Note: the PDK is modified. The flow below ran on ASAP7 with modified .lib files, in which the cells' delays, pin capacitances and power were randomly rescaled. The results are therefore not those of the original ASAP7. The other PDK files (.lef, .gds, wire RC) are unchanged.

$ cat src/rtl/sr_bank_writer.sv
// rtl/sr_bank_writer.sv - write sequencer for a gated SR latch bank
// Captures a set/clear mask at accept, drives setup/gate/hold/settle, then checks readback.
module sr_bank_writer #(
  parameter int N          = 4,
  parameter int PULSE_CYC  = 2,
  parameter int SETTLE_CYC = 1
) (
  input  logic         clk,
  input  logic         rst,
  input  logic         wr_req,
  input  logic [N-1:0] wr_data,
  output logic         wr_ack,
  output logic         busy,
  output logic         done,
  output logic         err,
  output logic [N-1:0] s,
  output logic [N-1:0] r,
  output logic         le,
  input  logic [N-1:0] q_fb
);

  localparam int MAXC = (PULSE_CYC > SETTLE_CYC) ? PULSE_CYC : SETTLE_CYC;
  localparam int CW   = (MAXC > 1) ? $clog2(MAXC) : 1;

  typedef enum logic [2:0] {IDLE, SETUP, PULSE, HOLD, SETTLE, DONE} state_t;

  state_t         state, state_nx;
  logic [N-1:0]   data_q, set_q, clr_q;
  logic [CW-1:0]  cnt;
  logic           ack_q, err_q;

  always_ff @(posedge clk) begin
    if (!rst) begin
      state  <= IDLE;
      data_q <= '0;
      set_q  <= '0;
      clr_q  <= '0;
      cnt    <= '0;
      ack_q  <= 1'b0;
      err_q  <= 1'b0;
    end else begin
      state <= state_nx;
      ack_q <= 1'b0;
      case (state)
        IDLE: if (wr_req) begin
          data_q <= wr_data;
          set_q  <= wr_data & ~q_fb;
          clr_q  <= ~wr_data & q_fb;
          err_q  <= 1'b0;
          ack_q  <= 1'b1;
        end
        SETUP:  cnt <= CW'(PULSE_CYC - 1);
        PULSE:  if (cnt != '0) cnt <= cnt - CW'(1);
        HOLD:   cnt <= CW'(SETTLE_CYC - 1);
        SETTLE: begin
          if (cnt == '0) err_q <= (q_fb != data_q);
          else           cnt   <= cnt - CW'(1);
        end
        default: ;
      endcase
    end
  end

  always_comb begin
    state_nx = state;
    case (state)
      // Equal data and readback means both change masks are empty: skip the latch.
      IDLE:    if (wr_req) state_nx = (wr_data == q_fb) ? DONE : SETUP;
      SETUP:   state_nx = PULSE;
      PULSE:   if (cnt == '0) state_nx = HOLD;
      HOLD:    state_nx = SETTLE;
      SETTLE:  if (cnt == '0) state_nx = DONE;
      DONE:    state_nx = IDLE;
      default: state_nx = IDLE;
    endcase
  end

  // set_q and clr_q are disjoint by construction, so s & r is always zero.
  always_comb begin
    s      = '0;
    r      = '0;
    le     = (state == PULSE);
    busy   = (state != IDLE);
    done   = (state == DONE);
    wr_ack = ack_q;
    err    = err_q;
    case (state)
      SETUP, PULSE, HOLD: begin
        s = set_q;
        r = clr_q;
      end
      default: ;
    endcase
  end

endmodule

$ cat config.mk
export PLATFORM = asap7
export DESIGN_NAME = sr_bank_writer
export DESIGN_NICKNAME = d
export VERILOG_FILES = /design/src/rtl/sr_bank_writer.sv
export SDC_FILE = /design/constraint.sdc
export NUM_CORES = 1
export LEC_CHECK = 0
export ABC_AREA = 1
export BC_NLDM_LIB_FILES = /design/modified/asap7sc7p5t_AO_RVT_FF_nldm_211120.lib /design/modified/asap7sc7p5t_INVBUF_RVT_FF_nldm_220122.lib /design/modified/asap7sc7p5t_OA_RVT_FF_nldm_211120.lib /design/modified/asap7sc7p5t_SIMPLE_RVT_FF_nldm_211120.lib /design/modified/asap7sc7p5t_SEQ_RVT_FF_nldm_220123.lib
export BUFFER_PORTS_ARGS = -buffer_cell BUFx4_ASAP7_75t_R
export CAP_MARGIN = 10
export CORE_ASPECT_RATIO = 1.4
export CORE_UTILIZATION = 40
export CORNER = BC
export CTS_CLUSTER_DIAMETER = 8
export CTS_CLUSTER_SIZE = 12
export DETAILED_ROUTE_END_ITERATION = 16
export PLACE_DENSITY = 0.59
export SYNTH_ARGS = -nofsm -noshare
export SYNTH_HDL_FRONTEND = slang
export SYNTH_SLANG_ARGS = --single-unit
export TNS_END_PERCENT = 30
$ cat constraint.sdc
# times in ps, capacitances in fF
create_clock -name clk -period 350 [get_ports clk]
set_clock_uncertainty 5 [all_clocks]
set_input_delay 52.5 -clock clk [delete_from_list [all_inputs] [get_ports clk]]
set_output_delay 52.5 -clock clk [all_outputs]
set_load 5 [all_outputs]
$ cat asap7_excerpts/config.mk
# From asap7/config.mk (excerpt)
# A value set with ?= is a default, which the design's own settings replace.
export DONT_USE_CELLS          = *x1p*_ASAP7* *xp*_ASAP7*
export DONT_USE_CELLS          += SDF* ICG*
export MIN_ROUTING_LAYER       ?= M2
export MIN_CLK_ROUTING_LAYER   ?= M4
export MAX_ROUTING_LAYER       ?= M7
$ cat asap7_excerpts/tech.lef
# From asap7/lef/asap7_tech_1x_201209.lef (excerpt)
LAYER M2
  TYPE ROUTING ;
  DIRECTION HORIZONTAL ;
  WIDTH 0.018 ;
  PITCH 0.045 0.036 ;
END M2
LAYER M3
  TYPE ROUTING ;
  DIRECTION VERTICAL ;
  PITCH 0.036 ;
  WIDTH 0.018 ;
END M3
LAYER M4
  TYPE ROUTING ;
  DIRECTION HORIZONTAL ;
  PITCH 0.048 ;
  WIDTH 0.024 ;
END M4
LAYER M5
  TYPE ROUTING ;
  DIRECTION VERTICAL ;
  PITCH 0.048 ;
  WIDTH 0.024 ;
END M5
LAYER M6
  TYPE ROUTING ;
  DIRECTION HORIZONTAL ;
  PITCH 0.064 ;
  WIDTH 0.032 ;
END M6
LAYER M7
  TYPE ROUTING ;
  DIRECTION VERTICAL ;
  PITCH 0.064 ;
  WIDTH 0.032 ;
  TYPE ROUTING ;
  DIRECTION VERTICAL ;
END M7
# From asap7/lef/asap7sc7p5t_28_R_1x_220121a.lef (excerpt)
SITE asap7sc7p5t
  CLASS CORE ;
  SIZE 0.054 BY 0.270 ;
END asap7sc7p5t
$ cat asap7_excerpts/setRC.tcl
# From asap7/setRC.tcl (excerpt)
# kohm/um and fF/um, for estimates until the routed wires are extracted.
set_layer_rc -layer M2 -resistance 4.62311E-02 -capacitance 1.84542E-01
set_layer_rc -layer M3 -resistance 3.63251E-02 -capacitance 1.53955E-01
set_layer_rc -layer M4 -resistance 2.03083E-02 -capacitance 1.89434E-01
set_layer_rc -layer M5 -resistance 1.93005E-02 -capacitance 1.71593E-01
set_layer_rc -layer M6 -resistance 1.18619E-02 -capacitance 1.76146E-01
set_layer_rc -layer M7 -resistance 1.25311E-02 -capacitance 1.47030E-01
set_wire_rc -signal -resistance 3.23151E-02 -capacitance 1.73323E-01
set_wire_rc -clock -resistance 5.13971E-02 -capacitance 1.44549E-01
$ cat asap7_excerpts/modified/cells.lib
/* Modified .lib (not the original ASAP7 values) */
/* An excerpt, not the whole library; the values are the modified ones that the flow read. It holds,
   for a selection of cell families, the type with the most instances after synthesis of run 1. Some
   cells of the worst setup path after layout of run 1 are included. Some of that path's arcs have
   their delay table, with only the index points near the path's slews and loads. Of an arc's
   conditions, only those that set its delay on the path are kept. The other tables are samples, cut
   to their first index points. All files have the units and conditions of the first. Other cells,
   attributes and tables are omitted. */
/* /design/modified/asap7sc7p5t_AO_RVT_FF_nldm_211120.lib (modified) */
library (asap7sc7p5t_AO_RVT_FF_nldm_211120) {
  delay_model : table_lookup;
  capacitive_load_unit (1,ff);
  leakage_power_unit : "1pW";
  time_unit : "1ps";
  voltage_unit : "1V";
  input_threshold_pct_fall : 50;
  input_threshold_pct_rise : 50;
  nom_voltage : 0.77;
  output_threshold_pct_fall : 50;
  output_threshold_pct_rise : 50;
  slew_lower_threshold_pct_fall : 10;
  slew_lower_threshold_pct_rise : 10;
  slew_upper_threshold_pct_fall : 90;
  slew_upper_threshold_pct_rise : 90;
  lu_table_template (delay_template_7x7_x1) {
    variable_1 : input_net_transition;
    variable_2 : total_output_net_capacitance;
  }
  cell (AO21x1_ASAP7_75t_R) {
    area : 0.08748;
    leakage_power () {
      value : 114.821;
    }
    pin (Y) {
      direction : output;
      function : "(A1 * A2) + (B)";
      max_capacitance : 46.08;
      timing () {
        related_pin : "B";
        timing_sense : positive_unate;
        timing_type : combinational;
        when : "(!A1 * A2)";
        cell_fall (delay_template_7x7_x1) {
          index_1 ("20, 40");
          index_2 ("2.88, 5.76, 11.52");
          values ( \
            "23.2317, 29.8864, 42.7456", \
            "26.4839, 33.1905, 46.1292" \
          );
        }
      }
    }
    pin (A1) {
      direction : input;
      capacitance : 0.830811;
      rise_capacitance : 0.830811;
      fall_capacitance : 0.81954;
    }
    pin (A2) {
      direction : input;
      capacitance : 0.849792;
      rise_capacitance : 0.849792;
      fall_capacitance : 0.849561;
    }
    pin (B) {
      direction : input;
      capacitance : 0.85018;
      rise_capacitance : 0.839936;
      fall_capacitance : 0.85018;
    }
  }
}
/* /design/modified/asap7sc7p5t_INVBUF_RVT_FF_nldm_220122.lib (modified) */
library (asap7sc7p5t_INVBUF_RVT_FF_nldm_211120) {
  lu_table_template (delay_template_7x7_x1) {
    variable_1 : input_net_transition;
    variable_2 : total_output_net_capacitance;
  }
  cell (BUFx2_ASAP7_75t_R) {
    area : 0.0729;
    leakage_power () {
      value : 127.859;
    }
    pin (Y) {
      direction : output;
      function : "A";
      max_capacitance : 92.16;
    }
    pin (A) {
      direction : input;
      capacitance : 0.675139;
      rise_capacitance : 0.675139;
      fall_capacitance : 0.674746;
    }
  }
  cell (BUFx4_ASAP7_75t_R) {
    area : 0.10206;
    pin (Y) {
      direction : output;
      function : "A";
      max_capacitance : 184.32;
      timing () {
        related_pin : "A";
        timing_sense : positive_unate;
        timing_type : combinational;
        cell_rise (delay_template_7x7_x1) {
          index_1 ("10, 20");
          index_2 ("2.88, 5.76");
          values ( \
            "13.2552, 15.1124", \
            "15.3744, 17.1731" \
          );
        }
      }
    }
    pin (A) {
      direction : input;
      capacitance : 0.6809;
      rise_capacitance : 0.6809;
      fall_capacitance : 0.680342;
    }
  }
  cell (INVx1_ASAP7_75t_R) {
    area : 0.04374;
    leakage_power () {
      value : 47.2935;
    }
    pin (Y) {
      direction : output;
      function : "!A";
      max_capacitance : 46.08;
      timing () {
        related_pin : "A";
        timing_sense : negative_unate;
        timing_type : combinational;
        cell_fall (delay_template_7x7_x1) {
          index_1 ("20, 40");
          index_2 ("2.88, 5.76");
          values ( \
            "9.62046, 14.237", \
            "12.5252, 18.2574" \
          );
        }
      }
    }
    pin (A) {
      direction : input;
      capacitance : 0.806785;
      rise_capacitance : 0.80674;
      fall_capacitance : 0.806785;
    }
  }
}
/* /design/modified/asap7sc7p5t_OA_RVT_FF_nldm_211120.lib (modified) */
library (asap7sc7p5t_OA_RVT_FF_nldm_211120) {
  lu_table_template (delay_template_7x7_x1) {
    variable_1 : input_net_transition;
    variable_2 : total_output_net_capacitance;
  }
  cell (OA21x2_ASAP7_75t_R) {
    area : 0.10206;
    leakage_power () {
      value : 183.509;
    }
    pin (Y) {
      direction : output;
      function : "(A1 * B) + (A2 * B)";
      max_capacitance : 92.16;
      timing () {
        related_pin : "A1";
        timing_sense : positive_unate;
        timing_type : combinational;
        cell_rise (delay_template_7x7_x1) {
          index_1 ("5, 10");
          index_2 ("1.44, 2.88");
          values ( \
            "13.0975, 15.2166", \
            "14.3213, 16.441" \
          );
        }
      }
    }
    pin (A1) {
      direction : input;
      capacitance : 0.661642;
      rise_capacitance : 0.652828;
      fall_capacitance : 0.661642;
    }
    pin (A2) {
      direction : input;
      capacitance : 0.693884;
      rise_capacitance : 0.693884;
      fall_capacitance : 0.69381;
    }
    pin (B) {
      direction : input;
      capacitance : 0.680863;
      rise_capacitance : 0.680863;
      fall_capacitance : 0.6733;
    }
  }
}
/* /design/modified/asap7sc7p5t_SIMPLE_RVT_FF_nldm_211120.lib (modified) */
library (asap7sc7p5t_SIMPLE_RVT_FF_nldm_250407) {
  lu_table_template (delay_template_7x7) {
    variable_1 : input_net_transition;
    variable_2 : total_output_net_capacitance;
  }
  power_lut_template (power_template_7x7) {
    variable_1 : input_transition_time;
    variable_2 : total_output_net_capacitance;
  }
  cell (AND3x1_ASAP7_75t_R) {
    area : 0.08748;
    cell_leakage_power : 105.106;
    leakage_power () {
      value : 105.106;
    }
    pin (Y) {
      direction : output;
      function : "(A * B * C)";
      max_capacitance : 46.08;
      timing () {
        related_pin : "A";
        timing_sense : positive_unate;
        timing_type : combinational;
        cell_rise (delay_template_7x7) {
          index_1 ("5, 10, 20");
          index_2 ("0.72, 1.44");
          values ( \
            "14.431, 16.7764", \
            "15.5814, 17.9138", \
            "17.8619, 20.2065" \
          );
        }
      }
    }
    pin (A) {
      direction : input;
      capacitance : 0.646789;
      rise_capacitance : 0.645898;
      fall_capacitance : 0.646789;
    }
    pin (B) {
      direction : input;
      capacitance : 0.606323;
      rise_capacitance : 0.606323;
      fall_capacitance : 0.595263;
    }
    pin (C) {
      direction : input;
      capacitance : 0.638963;
      rise_capacitance : 0.638963;
      fall_capacitance : 0.627143;
    }
  }
  cell (NAND2x1_ASAP7_75t_R) {
    area : 0.08748;
    cell_leakage_power : 138.743;
    leakage_power () {
      value : 138.743;
    }
    pin (Y) {
      direction : output;
      function : "(!A) + (!B)";
      max_capacitance : 46.08;
      timing () {
        related_pin : "A";
        timing_sense : negative_unate;
        timing_type : combinational;
        cell_rise (delay_template_7x7) {
          index_1 ("5, 10, 20");
          index_2 ("0.72, 1.44, 2.88");
          values ( \
            "7.59984, 9.56206, 13.3763", \
            "9.2061, 11.18, 15.0203", \
            "12.0484, 14.3971, 18.3887" \
          );
        }
      }
      internal_power () {
        related_pin : "B";
        rise_power (power_template_7x7) {
          index_1 ("5, 10, 20");
          index_2 ("0.72, 1.44");
          values ( \
            "0.396258, 0.433238", \
            "0.36141, 0.393495", \
            "0.349091, 0.368285" \
          );
        }
      }
    }
    pin (A) {
      direction : input;
      capacitance : 1.19767;
      rise_capacitance : 1.19767;
      fall_capacitance : 1.16029;
    }
    pin (B) {
      direction : input;
      capacitance : 1.19941;
      rise_capacitance : 1.19762;
      fall_capacitance : 1.19941;
    }
  }
  cell (NOR2x1_ASAP7_75t_R) {
    area : 0.08748;
    cell_leakage_power : 75.2316;
    leakage_power () {
      value : 75.2316;
    }
    pin (Y) {
      direction : output;
      function : "(!A * !B)";
      max_capacitance : 46.08;
      timing () {
        related_pin : "B";
        timing_sense : negative_unate;
        timing_type : combinational;
        cell_rise (delay_template_7x7) {
          index_1 ("40, 80");
          index_2 ("0.72, 1.44, 2.88");
          values ( \
            "9.18992, 12.0846, 16.7497", \
            "11.6735, 15.4634, 21.622" \
          );
        }
      }
      internal_power () {
        related_pin : "B";
        rise_power (power_template_7x7) {
          index_1 ("5, 10, 20");
          index_2 ("0.72, 1.44, 2.88");
          values ( \
            "1.03152, 1.05535, 1.07453", \
            "1.00501, 1.02478, 1.05083", \
            "1.00033, 1.01036, 1.02697" \
          );
        }
      }
    }
    pin (A) {
      direction : input;
      capacitance : 1.10033;
      rise_capacitance : 1.06328;
      fall_capacitance : 1.10033;
    }
    pin (B) {
      direction : input;
      capacitance : 1.11523;
      rise_capacitance : 1.11523;
      fall_capacitance : 1.11325;
    }
  }
  cell (OR2x2_ASAP7_75t_R) {
    area : 0.08748;
    cell_leakage_power : 124.955;
    leakage_power () {
      value : 124.955;
    }
    pin (Y) {
      direction : output;
      function : "(A) + (B)";
      max_capacitance : 92.16;
      timing () {
        related_pin : "A";
        timing_sense : positive_unate;
        timing_type : combinational;
        cell_rise (delay_template_7x7) {
          index_1 ("5, 10, 20");
          index_2 ("1.44, 2.88, 5.76");
          values ( \
            "11.5698, 13.4776, 16.8408", \
            "12.834, 14.7368, 18.1063", \
            "15.2166, 17.1194, 20.4799" \
          );
        }
      }
    }
    pin (A) {
      direction : input;
      capacitance : 0.694684;
      rise_capacitance : 0.679428;
      fall_capacitance : 0.694684;
    }
    pin (B) {
      direction : input;
      capacitance : 0.692171;
      rise_capacitance : 0.692171;
      fall_capacitance : 0.69148;
    }
  }
  cell (XNOR2x2_ASAP7_75t_R) {
    area : 0.16038;
    cell_leakage_power : 228.46;
    leakage_power () {
      value : 228.46;
    }
    pin (Y) {
      direction : output;
      function : "(A * B) + (!A * !B)";
      max_capacitance : 92.16;
      timing () {
        related_pin : "A";
        timing_sense : non_unate;
        timing_type : combinational;
        cell_rise (delay_template_7x7) {
          index_1 ("5, 10, 20");
          index_2 ("1.44, 2.88");
          values ( \
            "18.2471, 20.2424", \
            "19.2638, 21.2639", \
            "21.0434, 23.0409" \
          );
        }
      }
    }
    pin (A) {
      direction : input;
      capacitance : 1.11471;
      rise_capacitance : 1.1081;
      fall_capacitance : 1.11471;
    }
    pin (B) {
      direction : input;
      capacitance : 1.04477;
      rise_capacitance : 1.04477;
      fall_capacitance : 0.945764;
    }
  }
}
/* /design/modified/asap7sc7p5t_SEQ_RVT_FF_nldm_220123.lib (modified) */
library (asap7sc7p5t_SEQ_RVT_FF_nldm_220123) {
  lu_table_template (delay_template_7x7) {
    variable_1 : input_net_transition;
    variable_2 : total_output_net_capacitance;
  }
  power_lut_template (passive_power_template_7x1) {
    variable_1 : input_transition_time;
  }
  cell (DFFHQNx1_ASAP7_75t_R) {
    area : 0.2916;
    leakage_power () {
      value : 223.033;
    }
    pin (QN) {
      direction : output;
      function : "IQN";
      max_capacitance : 46.08;
      timing () {
        related_pin : "CLK";
        timing_sense : non_unate;
        timing_type : rising_edge;
        cell_rise (delay_template_7x7) {
          index_1 ("10, 20");
          index_2 ("5.76, 11.52, 23.04");
          values ( \
            "39.907, 51.8855, 74.6816", \
            "41.8416, 53.8094, 76.6125" \
          );
        }
      }
    }
    pin (CLK) {
      direction : input;
      capacitance : 0.662953;
      rise_capacitance : 0.65716;
      fall_capacitance : 0.662953;
      internal_power () {
        when : "(!D * !QN)";
        fall_power (passive_power_template_7x1) {
          index_1 ("5, 10");
          values ( \
            "0.94162, 0.934019" \
          );
        }
      }
    }
    pin (D) {
      direction : input;
      capacitance : 0.789114;
      rise_capacitance : 0.789114;
      fall_capacitance : 0.786455;
    }
    ff (IQN,IQNN) {
      clocked_on : "CLK";
      next_state : "!D";
    }
  }
}
The following results are with the modified .lib, not the original.
Use of the excerpt's cells after synthesis of run 1
{"lib_cell": "NOR2x1", "n": 27, "total_area_um2": 2.362}
{"lib_cell": "DFFHQNx1", "n": 18, "total_area_um2": 5.249}
{"lib_cell": "INVx1", "n": 18, "total_area_um2": 0.787}
{"lib_cell": "NAND2x1", "n": 15, "total_area_um2": 1.312}
{"lib_cell": "AND3x1", "n": 8, "total_area_um2": 0.700}
{"lib_cell": "OA21x2", "n": 7, "total_area_um2": 0.714}
{"lib_cell": "AO21x1", "n": 5, "total_area_um2": 0.437}
{"lib_cell": "XNOR2x2", "n": 4, "total_area_um2": 0.642}
{"lib_cell": "OR2x2", "n": 4, "total_area_um2": 0.350}
{"lib_cell": "BUFx2", "n": 2, "total_area_um2": 0.146}
{"lib_cell": "other types (9)", "n": 23, "total_area_um2": 2.974}
{"lib_cell": "total", "n": 131, "total_area_um2": 15.674}

Worst setup path after layout of run 1, arc by arc
Extracted parasitics: loads include the wires, and delays are computed at the effective capacitance, not at the whole load.
{"block": "layout_launch", "path_type": "reg2out", "launch_clock_arrival_ps": 23.2}
{"lib_cell": "DFFHQNx1", "arc": "CLK to QN", "edges": "rise to rise", "input_wire_delay_ps": 0.0, "input_transition_ps": 19.0, "fanout": 5, "load_cap_fF": 6.36, "arc_delay_ps": 42.7}
{"lib_cell": "INVx1", "arc": "A to Y", "edges": "rise to fall", "input_wire_delay_ps": 0.1, "input_transition_ps": 34.9, "fanout": 5, "load_cap_fF": 5.07, "arc_delay_ps": 15.8}
{"lib_cell": "AO21x1", "arc": "B to Y", "edges": "fall to fall", "input_wire_delay_ps": 0.1, "input_transition_ps": 22.1, "fanout": 9, "load_cap_fF": 10.89, "arc_delay_ps": 41.0}
{"lib_cell": "NOR2x1", "arc": "B to Y", "edges": "fall to rise", "input_wire_delay_ps": 1.5, "input_transition_ps": 57.6, "fanout": 1, "load_cap_fF": 0.88, "arc_delay_ps": 11.0}
{"lib_cell": "BUFx4", "arc": "A to Y", "edges": "rise to rise", "input_wire_delay_ps": 0.1, "input_transition_ps": 14.3, "fanout": 1, "load_cap_fF": 5.14, "arc_delay_ps": 15.4}
{"block": "layout_path_end", "t_arrival_ps": 151.4, "required_ps": 292.5, "slack_ps": 141.1}

The following results are with the modified .lib, not the original.
==> flow_summary.json, run 1 <==
{
  "postCtsResizedCells": 0,
  "worst-path-buf-inv": 2,
  "core_area_um2": 38.2,
  "power_frac_clock_pct": 12.4,
  "synth_top_cell_by_area": "DFFHQNx1",
  "cts_root_buf": "BUFx2",
  "grt_pass1_wl_um": 464,
  "grt_max_degree": 18,
  "status": "completed",
  "cts_inserted_buffers": 3,
  "syn_to_final_growth_pct": 25.3,
  "cp.required_ps": 293,
  "cp-start-kind": "register",
  "synth_cell_types": 19,
  "placed_area_um2": 19.3,
  "syn_inst": 131,
  "switching_share_pct": 37.2,
  "r2r-end": "data_q[1]$_SDFFE_PN0P_",
  "initial_core_util_pct": 41.0,
  "critical_path_class": "register to output port",
  "wl_um": 273,
  "seq_area_frac_synth_pct": 33.5,
  "drive_above_1_share_pct": 34.2,
  "htreeDepth": 1,
  "hold_start": "err$_SDFFE_PN0P_",
  "cp_data_arrival_time_ps": 151,
  "cts.sinks": 18,
  "chipWidth_um": 7.29,
  "final_util_pct": 51.4,
  "p_seq_share_pct": 36.9,
  "drc": 0,
  "max-vdd-ir-drop_uv": 7840,
  "final_hold_viol_count": 0,
  "p_leak_nw": 18.5,
  "max-clock-path-buffers": 2,
  "rows": 27,
  "timing.rr.start": "state[0]$_SDFFE_PN0P_",
  "min_period_ps": 209,
  "clock_latency_ps": 24,
  "wire_per_inst_um": 1.31,
  "synth_seq_cells": 18,
  "path_clk_slew_ps": 20,
  "yosysWarningCount": 1,
  "drt_first_iter_violations": 6,
  "final_area_um2": 19.6,
  "vias": 1023,
  "cts_tree": "built",
  "whs_path_depth": 3,
  "dieHeight_um": 9.41,
  "track_usage_pct": 5.38,
  "port_buffers": 23,
  "syn_avg_cell_area_um2": 0.120,
  "hp-class": "register to register",
  "worst-slew-pin-transition_ps": 67.6,
  "path_delay_family": "flip-flops",
  "setup_tns_ps": 0,
  "combPwrFrac_pct": 50.7,
  "first_pass_iters": 2,
  "fmax_mhz": 4790,
  "maxSlewViolCount": 0,
  "vias_per_cell": 4.89,
  "syn_nets": 142,
  "ant_nets": 0,
  "rrSetupSlack_ps": 193,
  "path_cells": "INVx1 > AO21x1 > NOR2x1 > BUFx4",
  "postCtsSetupRepairBufs": 0,
  "drv_cap": 0,
  "worst_hold_path.endpoint": "err$_SDFFE_PN0P_",
  "p_int_uw": 279,
  "netSwitchingPower_uw": 165,
  "cts-hold-fix-buffers": 0,
  "power-per-cell-area_mw_per_mm2": 22600,
  "r2r_cells": 7,
  "setup_viol": 0,
  "rsz0062_at_grt": "false",
  "max_stage_delay_ps": 43,
  "period_share_pct": 59.7,
  "slew_headroom_pct": 78.9,
  "synth_area_um2": 15.7,
  "grt_pass1_vias": 1089,
  "netlist_top_cells_area": "DFFHQNx1, NOR2x1, NAND2x1",
  "nets": 167,
  "gp_congestion": 0.497,
  "endpoint_kind": "output port",
  "pin_count": 24,
  "dieArea_um2": 68.6,
  "place_hpwl_um": 223,
  "synth.top_cell.area_share_pct": 33.5,
  "slowest_stage": "DFFHQNx1",
  "antenna_cells": 0,
  "grt-ovfl-total": 0,
  "worst-path-max-fanout": 9
}
[kinds of logic (layout without fill, tap and decap cells)]
group / count (synthesis) / after routing / share of synthesized area (%)
DFF: 18 / 18 / 33.5
and+or+nand+nor: 58 / 58 / 33.9
AOI/OAI and AO/OA: 23 / 23 / 16.1
xor gates and xnor gates: 8 / 8 / 8.19
buffers and inverters: 24 / 48 / 8.37
[per-stage QoR]
step / setup WS, ps / total power [mW] / instances / hold WS [ps]
CTS: 139 / 0.447 / 209 / 29.6
floorplan: 188 / 0.359 / 131 / 31.7
global route: 135 / 0.455 / 209 / 31.8
detailed placement: 168 / 0.394 / 205 / 29.5
global placement: 169 / 0.393 / 205 / 29.1
finish: 141 / 0.444 / 209 / 29.5
[layout make-up]
class	count	area, µm²
Multi-Input combinational cell	89	9.11
Inverter	21	1.02
Tap cell	54	1.57
Clock buffer	4	0.335
Sequential cell	18	5.25
Timing Repair Buffer	23	2.35
Fill cell	228	18.5
[state kept, by name, summed over array words and instances (netlist names)]
name,count
cnt,1
clr_q,4
state,3
err,1
data_q,4
wr_ack,1
set_q,4
[how the worst max path moves through the flow]
stage                     startpoint  endpoint  slack (ps)  cells after the start
2_1_floorplan  state[2]$_SDFFE_PN0P_      r[0]         188                      4
3_3_place_gp   state[2]$_SDFFE_PN0P_      s[1]         169                      4
6_report       state[2]$_SDFFE_PN0P_      r[1]         141                      4
4_1_cts        state[2]$_SDFFE_PN0P_      s[1]         139                      4
3_5_place_dp   state[2]$_SDFFE_PN0P_      s[1]         168                      4
5_1_grt        state[2]$_SDFFE_PN0P_      s[1]         135                      4
[tightest hold or removal path, cell delays in order (launching register included)]
cell      delay [ps]
DFFHQNx1          27
INVx1              5
OAI21x1            7
NOR2x1             5
[Yosys cell counts]
master    instances
AND3x1            8
AO21x1            5
AOI21x1           3
BUFx2             2
BUFx6f            1
DFFHQNx1         18
INVx1            18
INVx3             2
INVx4             1
NAND2x1          15
NAND2x2           2
NOR2x1           27
NOR2x2            2
OA21x2            7
OAI21x1           5
OAI22x1           3
OR2x2             4
XNOR2x2           4
XOR2x2            4
[layout by cell type (no fill, tap or decap)]
cell      instances
NOR2x1           27
BUFx4            23
INVx1            18
DFFHQNx1         18
NAND2x1          15
AND3x1            8
OA21x2            7
AO21x1            5
OAI21x1           5
XOR2x2            4
OR2x2             4
XNOR2x2           4
AOI21x1           3
OAI22x1           3
BUFx2             3
INVx3             2
NOR2x2            2
NAND2x2           2
INVx4             1
BUFx4f            1
[metal layers]
layer | vias to the layer above | part of all wire [%] | wire (µm) | GRT usage (%)
M4 | 14 | 8.1 | 22 | 2.20
M6 | 0 | 0 | 0 | 0
M7 | - | 0 | 0 | 0
M3 | 39 | 53 | 146 | 11.7
M5 | 0 | 4.4 | 12 | 2.50
M2 | 520 | 34 | 92 | 9.60
M1 | 450 | - | - | -
[power by group through the flow]
| stage | registers (mW) | logic (mW) | clock network (mW) |
|---|---|---|---|
| global route | 0.165 | 0.233 | 0.0576 |
| CTS | 0.164 | 0.227 | 0.0562 |
| global placement | 0.168 | 0.226 | 0 |
| floorplan | 0.166 | 0.193 | 0 |
| detailed placement | 0.168 | 0.226 | 0 |
| finish | 0.164 | 0.225 | 0.0553 |
No activity file was read; power rests on OpenSTA's default activity.
==> run 2: changes to the inputs <==
- ABC_AREA: 1 -> 0
- PLACE_DENSITY: 0.59 -> 0.6
- clock period: 350 -> 220 ps (I/O delays scaled with it)
The following results are with the modified .lib, not the original.
==> run 2 against run 1 <==
Net effect: total power is 91% higher; highest routed layer unchanged; routed wire length is 11% lower; first-iteration DRC count grew to 4.5 times the previous value; die area is 5.2% lower.
==> flow_summary.json, run 2 <==
{
  "final_hold_viol_count": 0,
  "nets": 148,
  "grt_pass1_wl_um": 421,
  "cp.required_ps": 182,
  "cp-start-kind": "register",
  "vias_per_cell": 5.49,
  "timing.rr.start": "state[1]$_SDFFE_PN0P_",
  "wire_per_inst_um": 1.30,
  "max-vdd-ir-drop_uv": 12100,
  "hp-class": "input port to register",
  "cp_data_arrival_time_ps": 143,
  "max_stage_delay_ps": 44,
  "drt-m2-wl_um": 85,
  "multi_input_area_um2": 7.92,
  "syn_to_final_growth_pct": 22.4,
  "async_flop_share_pct": 0,
  "rrSetupSlack_ps": 56,
  "drc": 0,
  "pin_count": 24,
  "seq_area_um2": 5.25,
  "period_share_pct": 82.3,
  "dieArea_um2": 65.0,
  "initial_core_util_pct": 41.0,
  "wl_um": 243,
  "gp_congestion": 0.499,
  "ant_nets": 0,
  "slew_headroom_pct": 72.2,
  "p_leak_nw": 16.7,
  "postCtsResizedCells": 0,
  "yosysMostFrequentCell": "DFFHQNx1",
  "rsz0062_at_grt": "false",
  "hold_start": "rst",
  "endpoint_kind": "output port",
  "wl_m3_um": 128,
  "antenna_cells": 0,
  "final_common_cell": "BUFx4",
  "track_usage_pct": 4.89,
  "status": "completed",
  "placed_area_um2": 17.6,
  "critical_path_class": "register to output port",
  "worst-path-max-fanout": 8,
  "cts_root_buf": "BUFx2",
  "grt_max_degree": 25,
  "final_util_pct": 50.1,
  "reg_top3": "clr_q x4, data_q x4, set_q x4",
  "setup_tns_ps": 0,
  "synth_common_cells": "DFFHQNx1, NAND2x1, INVx1",
  "grt_pass1_vias": 1054,
  "rows": 26,
  "synth_cell_types": 24,
  "vias": 1027,
  "path_cells": "AND2x4 > OR2x2 > NOR2x1 > BUFx4",
  "synth_flop_cell": "DFFHQNx1",
  "cts_tree": "built",
  "worst-slew-pin-transition_ps": 89.0,
  "yosysWarningCount": 1,
  "drive_above_1_share_pct": 37.0,
  "slowest_stage": "DFFHQNx1",
  "worst_hold_path.endpoint": "clr_q[1]$_SDFFE_PN0P_",
  "setup_viol": 0,
  "r2r-end": "set_q[3]$_SDFFE_PN0P_",
  "drt_first_iter_violations": 27,
  "syn_inst": 117,
  "dieHeight_um": 9.15,
  "syn_nets": 128,
  "clock_latency_ps": 23,
  "synth_area_um2": 14.6,
  "postCtsSetupRepairBufs": 0,
  "r2r_cells": 4,
  "final_area_um2": 17.9,
  "min_period_ps": 181,
  "synth_top_cell_by_area": "DFFHQNx1",
  "grt-ovfl-total": 0,
  "path_clk_slew_ps": 18,
  "hold_slack_ps": 24.3,
  "whs_path_depth": 2,
  "wl_m4_um": 20,
  "netlist_top_cells_area": "DFFHQNx1, NAND2x1, XNOR2x2",
  "max-clock-path-buffers": 2,
  "seq_area_frac_synth_pct": 36.0,
  "first_pass_iters": 2,
  "chipWidth_um": 7.11,
  "synth_seq_cells": 18,
  "cts-hold-fix-buffers": 0,
  "maxSlewViolCount": 0,
  "power-per-cell-area_mw_per_mm2": 47400,
  "core_area_um2": 35.6,
  "place_hpwl_um": 193,
  "drv_cap": 0,
  "layout_common_cells": "BUFx4, DFFHQNx1, NAND2x1",
  "port_buffers": 23,
  "fmax_mhz": 5530,
  "cts_inserted_buffers": 3,
  "htreeDepth": 1,
  "synth.top_cell.area_share_pct": 36.0,
  "fillers": 207,
  "cts.sinks": 18,
  "syn_avg_cell_area_um2": 0.125
}
[run 2: cell types whose count changed after synthesis, moves of 4 or more]
cell	delta
NOR2x1	-19
AO21x1	+7
OAI21x1	-4
OA21x2	-6
AND3x2	+4
INVx1	-4
OA211x2	+6
[run 2: worst max path at each step]
stage,endpoint,slack (ps),startpoint,cells past startpoint
final,r[1],39,state[1]$_SDFFE_PN0P_,4
after global routing,r[3],34,state[1]$_SDFFE_PN0P_,4
after CTS,r[1],40,state[1]$_SDFFE_PN0P_,4
after detailed placement,set_q[3]$_SDFFE_PN0P_,56,state[1]$_SDFFE_PN0P_,4
after global placement,set_q[3]$_SDFFE_PN0P_,58,state[1]$_SDFFE_PN0P_,4
after floorplan,r[0],80,state[2]$_SDFFE_PN0P_,4
[run 2: kinds of logic (layout without fill, tap and decap cells)]
logic type	after synthesis	in the layout	share of synthesized area, %
compound gates	23	23	16.5
buf+inv	22	40	9.79
xor+xnor	8	8	8.79
simple gates	46	46	29.0
flops	18	18	36.0
[run 2: routing by layer]
layer / global-route usage (%) / vias up / part of all wire, %
M3: 10.0 / 47 / 53
M7: 0 / - / 0
M2: 9.13 / 546 / 35
M1: - / 420 / -
M4: 2.39 / 14 / 8.2
M6: 0 / 0 / 0
M5: 2.19 / 0 / 3.7
[run 2: layout make-up]
cell class                 instances  area share (%)
timing repair buffer              23            13.1
clock buffer                       3            1.22
multi-input combinational         77            44.3
tap                               52            8.49
inverter                          14            3.43
sequential                        18            29.4
[run 2: report_power, final]
part	internal, mW	switching, mW	total [mW]
Combinational	0.267	0.195	0.462
Clock	0.0251	0.0438	0.0689
Sequential	0.261	0.0553	0.316
[run 2: critical path: cells and delay by family, from the launching register on]
family / cells / cell delay, ps
buf+inv: 1 / 15
flops: 1 / 44
simple gates: 3 / 57
[run 2: metrics by stage]
| stage | cells | total power, mW | setup slack (ps) |
|---|---|---|---|
| floorplan | 117 | 0.741 | 79.6 |
| global placement | 184 | 0.783 | 58.1 |
| detailed placement | 184 | 0.785 | 55.7 |
| CTS | 187 | 0.850 | 40.3 |
| global route | 187 | 0.869 | 34.3 |
| finish | 187 | 0.847 | 39.0 |
==> run 3: changes to the inputs <==
- clock period: 220 -> 170 ps (I/O delays scaled with it)
The following results are with the modified .lib, not the original.
==> run 3 against run 2 <==
Net effect: utilization up 1.0 points; combinational power up 41%; sequential share of layout area down 0.51 points; total power up 34%; worst hold slack worse by 7.9 ps; critical path type unchanged; largest power group unchanged; highest routed layer unchanged.
==> flow_summary.json, run 3 (synthesis results as in run 2) <==
{
  "fillers": 211,
  "drive_above_1_share_pct": 39.1,
  "dieArea_um2": 65.0,
  "ant_nets": 0,
  "core_area_um2": 35.6,
  "rrSetupSlack_ps": 23,
  "cts_inserted_buffers": 3,
  "fmax_mhz": 6220,
  "max-vdd-ir-drop_uv": 19300,
  "period_share_pct": 94.5,
  "cts_tree": "built",
  "dieHeight_um": 9.15,
  "cts.sinks": 18,
  "cp_data_arrival_time_ps": 130,
  "final_common_cell": "BUFx4",
  "worst_hold_path.endpoint": "wr_ack$_SDFF_PN0_",
  "final_hold_viol_count": 0,
  "grt_max_degree": 20,
  "r2r_cells": 5,
  "critical_path_class": "register to output port",
  "gp_congestion": 0.504,
  "chipWidth_um": 7.11,
  "syn_to_final_growth_pct": 24.9,
  "initial_core_util_pct": 41.0,
  "endpoint_kind": "output port",
  "worst-slew-pin-transition_ps": 57.8,
  "path_clk_slew_ps": 17,
  "power-per-cell-area_mw_per_mm2": 62400,
  "postCtsResizedCells": 0,
  "grt_pass1_vias": 979,
  "slew_headroom_pct": 81.9,
  "clock_latency_ps": 23,
  "setup_viol": 0,
  "grt-ovfl-total": 0,
  "place_hpwl_um": 203,
  "final_util_pct": 51.1,
  "first_pass_iters": 2,
  "cts_root_buf": "BUFx2",
  "p_leak_nw": 17.5,
  "wire_per_inst_um": 1.34,
  "pin_count": 24,
  "combPwrFrac_pct": 57.4,
  "wl_um": 255,
  "cts-hold-fix-buffers": 0,
  "hp-class": "input port to register",
  "maxSlewViolCount": 0,
  "rows": 26,
  "antenna_cells": 0,
  "worst-path-max-fanout": 8,
  "r2r-end": "clr_q[3]$_SDFFE_PN0P_",
  "max-clock-path-buffers": 2,
  "htreeDepth": 1,
  "drt_first_iter_violations": 38,
  "cp-start-kind": "register",
  "vias": 996,
  "nets": 151,
  "grt_pass1_wl_um": 425,
  "setup_tns_ps": 0,
  "p_seq_share_pct": 34.8,
  "drv_cap": 0,
  "cp.required_ps": 140,
  "drc": 0,
  "switching_share_pct": 34.3,
  "startpoint": "state[2]$_SDFFE_PN0P_",
  "p_int_uw": 748,
  "port_buffers": 23,
  "vias_per_cell": 5.24,
  "netSwitchingPower_uw": 390,
  "path_cells": "INVx1 > OR2x6 > NOR2x1 > BUFx4",
  "reg_top3": "clr_q x4, data_q x4, set_q x4",
  "status": "completed",
  "min_period_ps": 161,
  "track_usage_pct": 5.07,
  "power_frac_clock_pct": 7.8,
  "max_stage_delay_ps": 40,
  "slowest_stage": "DFFHQNx2",
  "timing.rr.start": "state[2]$_SDFFE_PN0P_",
  "layout_common_cells": "BUFx4, DFFHQNx1, NAND2x1",
  "whs_path_depth": 2,
  "hold_start": "rst",
  "rsz0062_at_grt": "false",
  "postCtsSetupRepairBufs": 0
}
## run 3: cell types whose count changed in the layout (fill, tap and decap cells not counted)
cell / change
BUFx3: +3
DFFHQNx2: +1
DFFHQNx1: -1
OR2x2: -1
OR2x6: +1
## run 3: metrics by stage
step	hold slack (ps)	instances	worst slack, ps	total power, mW	area, µm²
floorplan	30.5	117	37.1	0.959	14.6
global placement	32.4	187	22.8	1.03	17.9
detailed placement	32.7	187	19.8	1.04	17.9
CTS	15.6	190	1.36	1.12	18.1
global route	15.5	190	3.27	1.17	18.2
finish	16.5	190	9.34	1.14	18.2
## run 3: layer usage
metal | vias up | global-route usage [%] | wire length (µm)
M1 | 426 | - | -
M2 | 512 | 10.2 | 94
M3 | 42 | 10.0 | 133
M4 | 16 | 2.07 | 18
M5 | 0 | 2.38 | 9
M6 | 0 | 0 | 0
M7 | - | 0 | 0
## run 3: power groups by stage
stage	registers (mW)	logic, mW	clock network [mW]
2_1_floorplan	0.389	0.570	0
3_3_place_gp	0.402	0.632	0
3_5_place_dp	0.403	0.635	0
4_1_cts	0.394	0.637	0.0922
5_1_grt	0.398	0.673	0.0963
6_report	0.396	0.653	0.0891
## run 3: worst max-delay path, delay by kind of cell, from the launching register on
kind | cells | cell delay (ps)
flip-flops | 1 | 40
buffers and inverters | 2 | 35
AND/OR/NAND/NOR | 2 | 28
## run 3: cell type report
cell class              count  area (µm²)  share of cell area, %
inverters                  14       0.612                   3.36
clock buffers               3       0.219                   1.20
flip-flops and latches     18        5.26                   28.9
well taps                  52        1.52                   8.32
multi-input cells          77        8.00                   43.9
repair buffers             26        2.61                   14.3
## run 3: worst max path at each step
stage	slack, ps	depth (start not counted)	end
floorplan	37	4	r[0]
global placement	23	5	clr_q[3]$_SDFFE_PN0P_
detailed placement	20	5	clr_q[3]$_SDFFE_PN0P_
CTS	1	4	s[3]
global route	3	4	s[3]
finish	9	4	s[3]
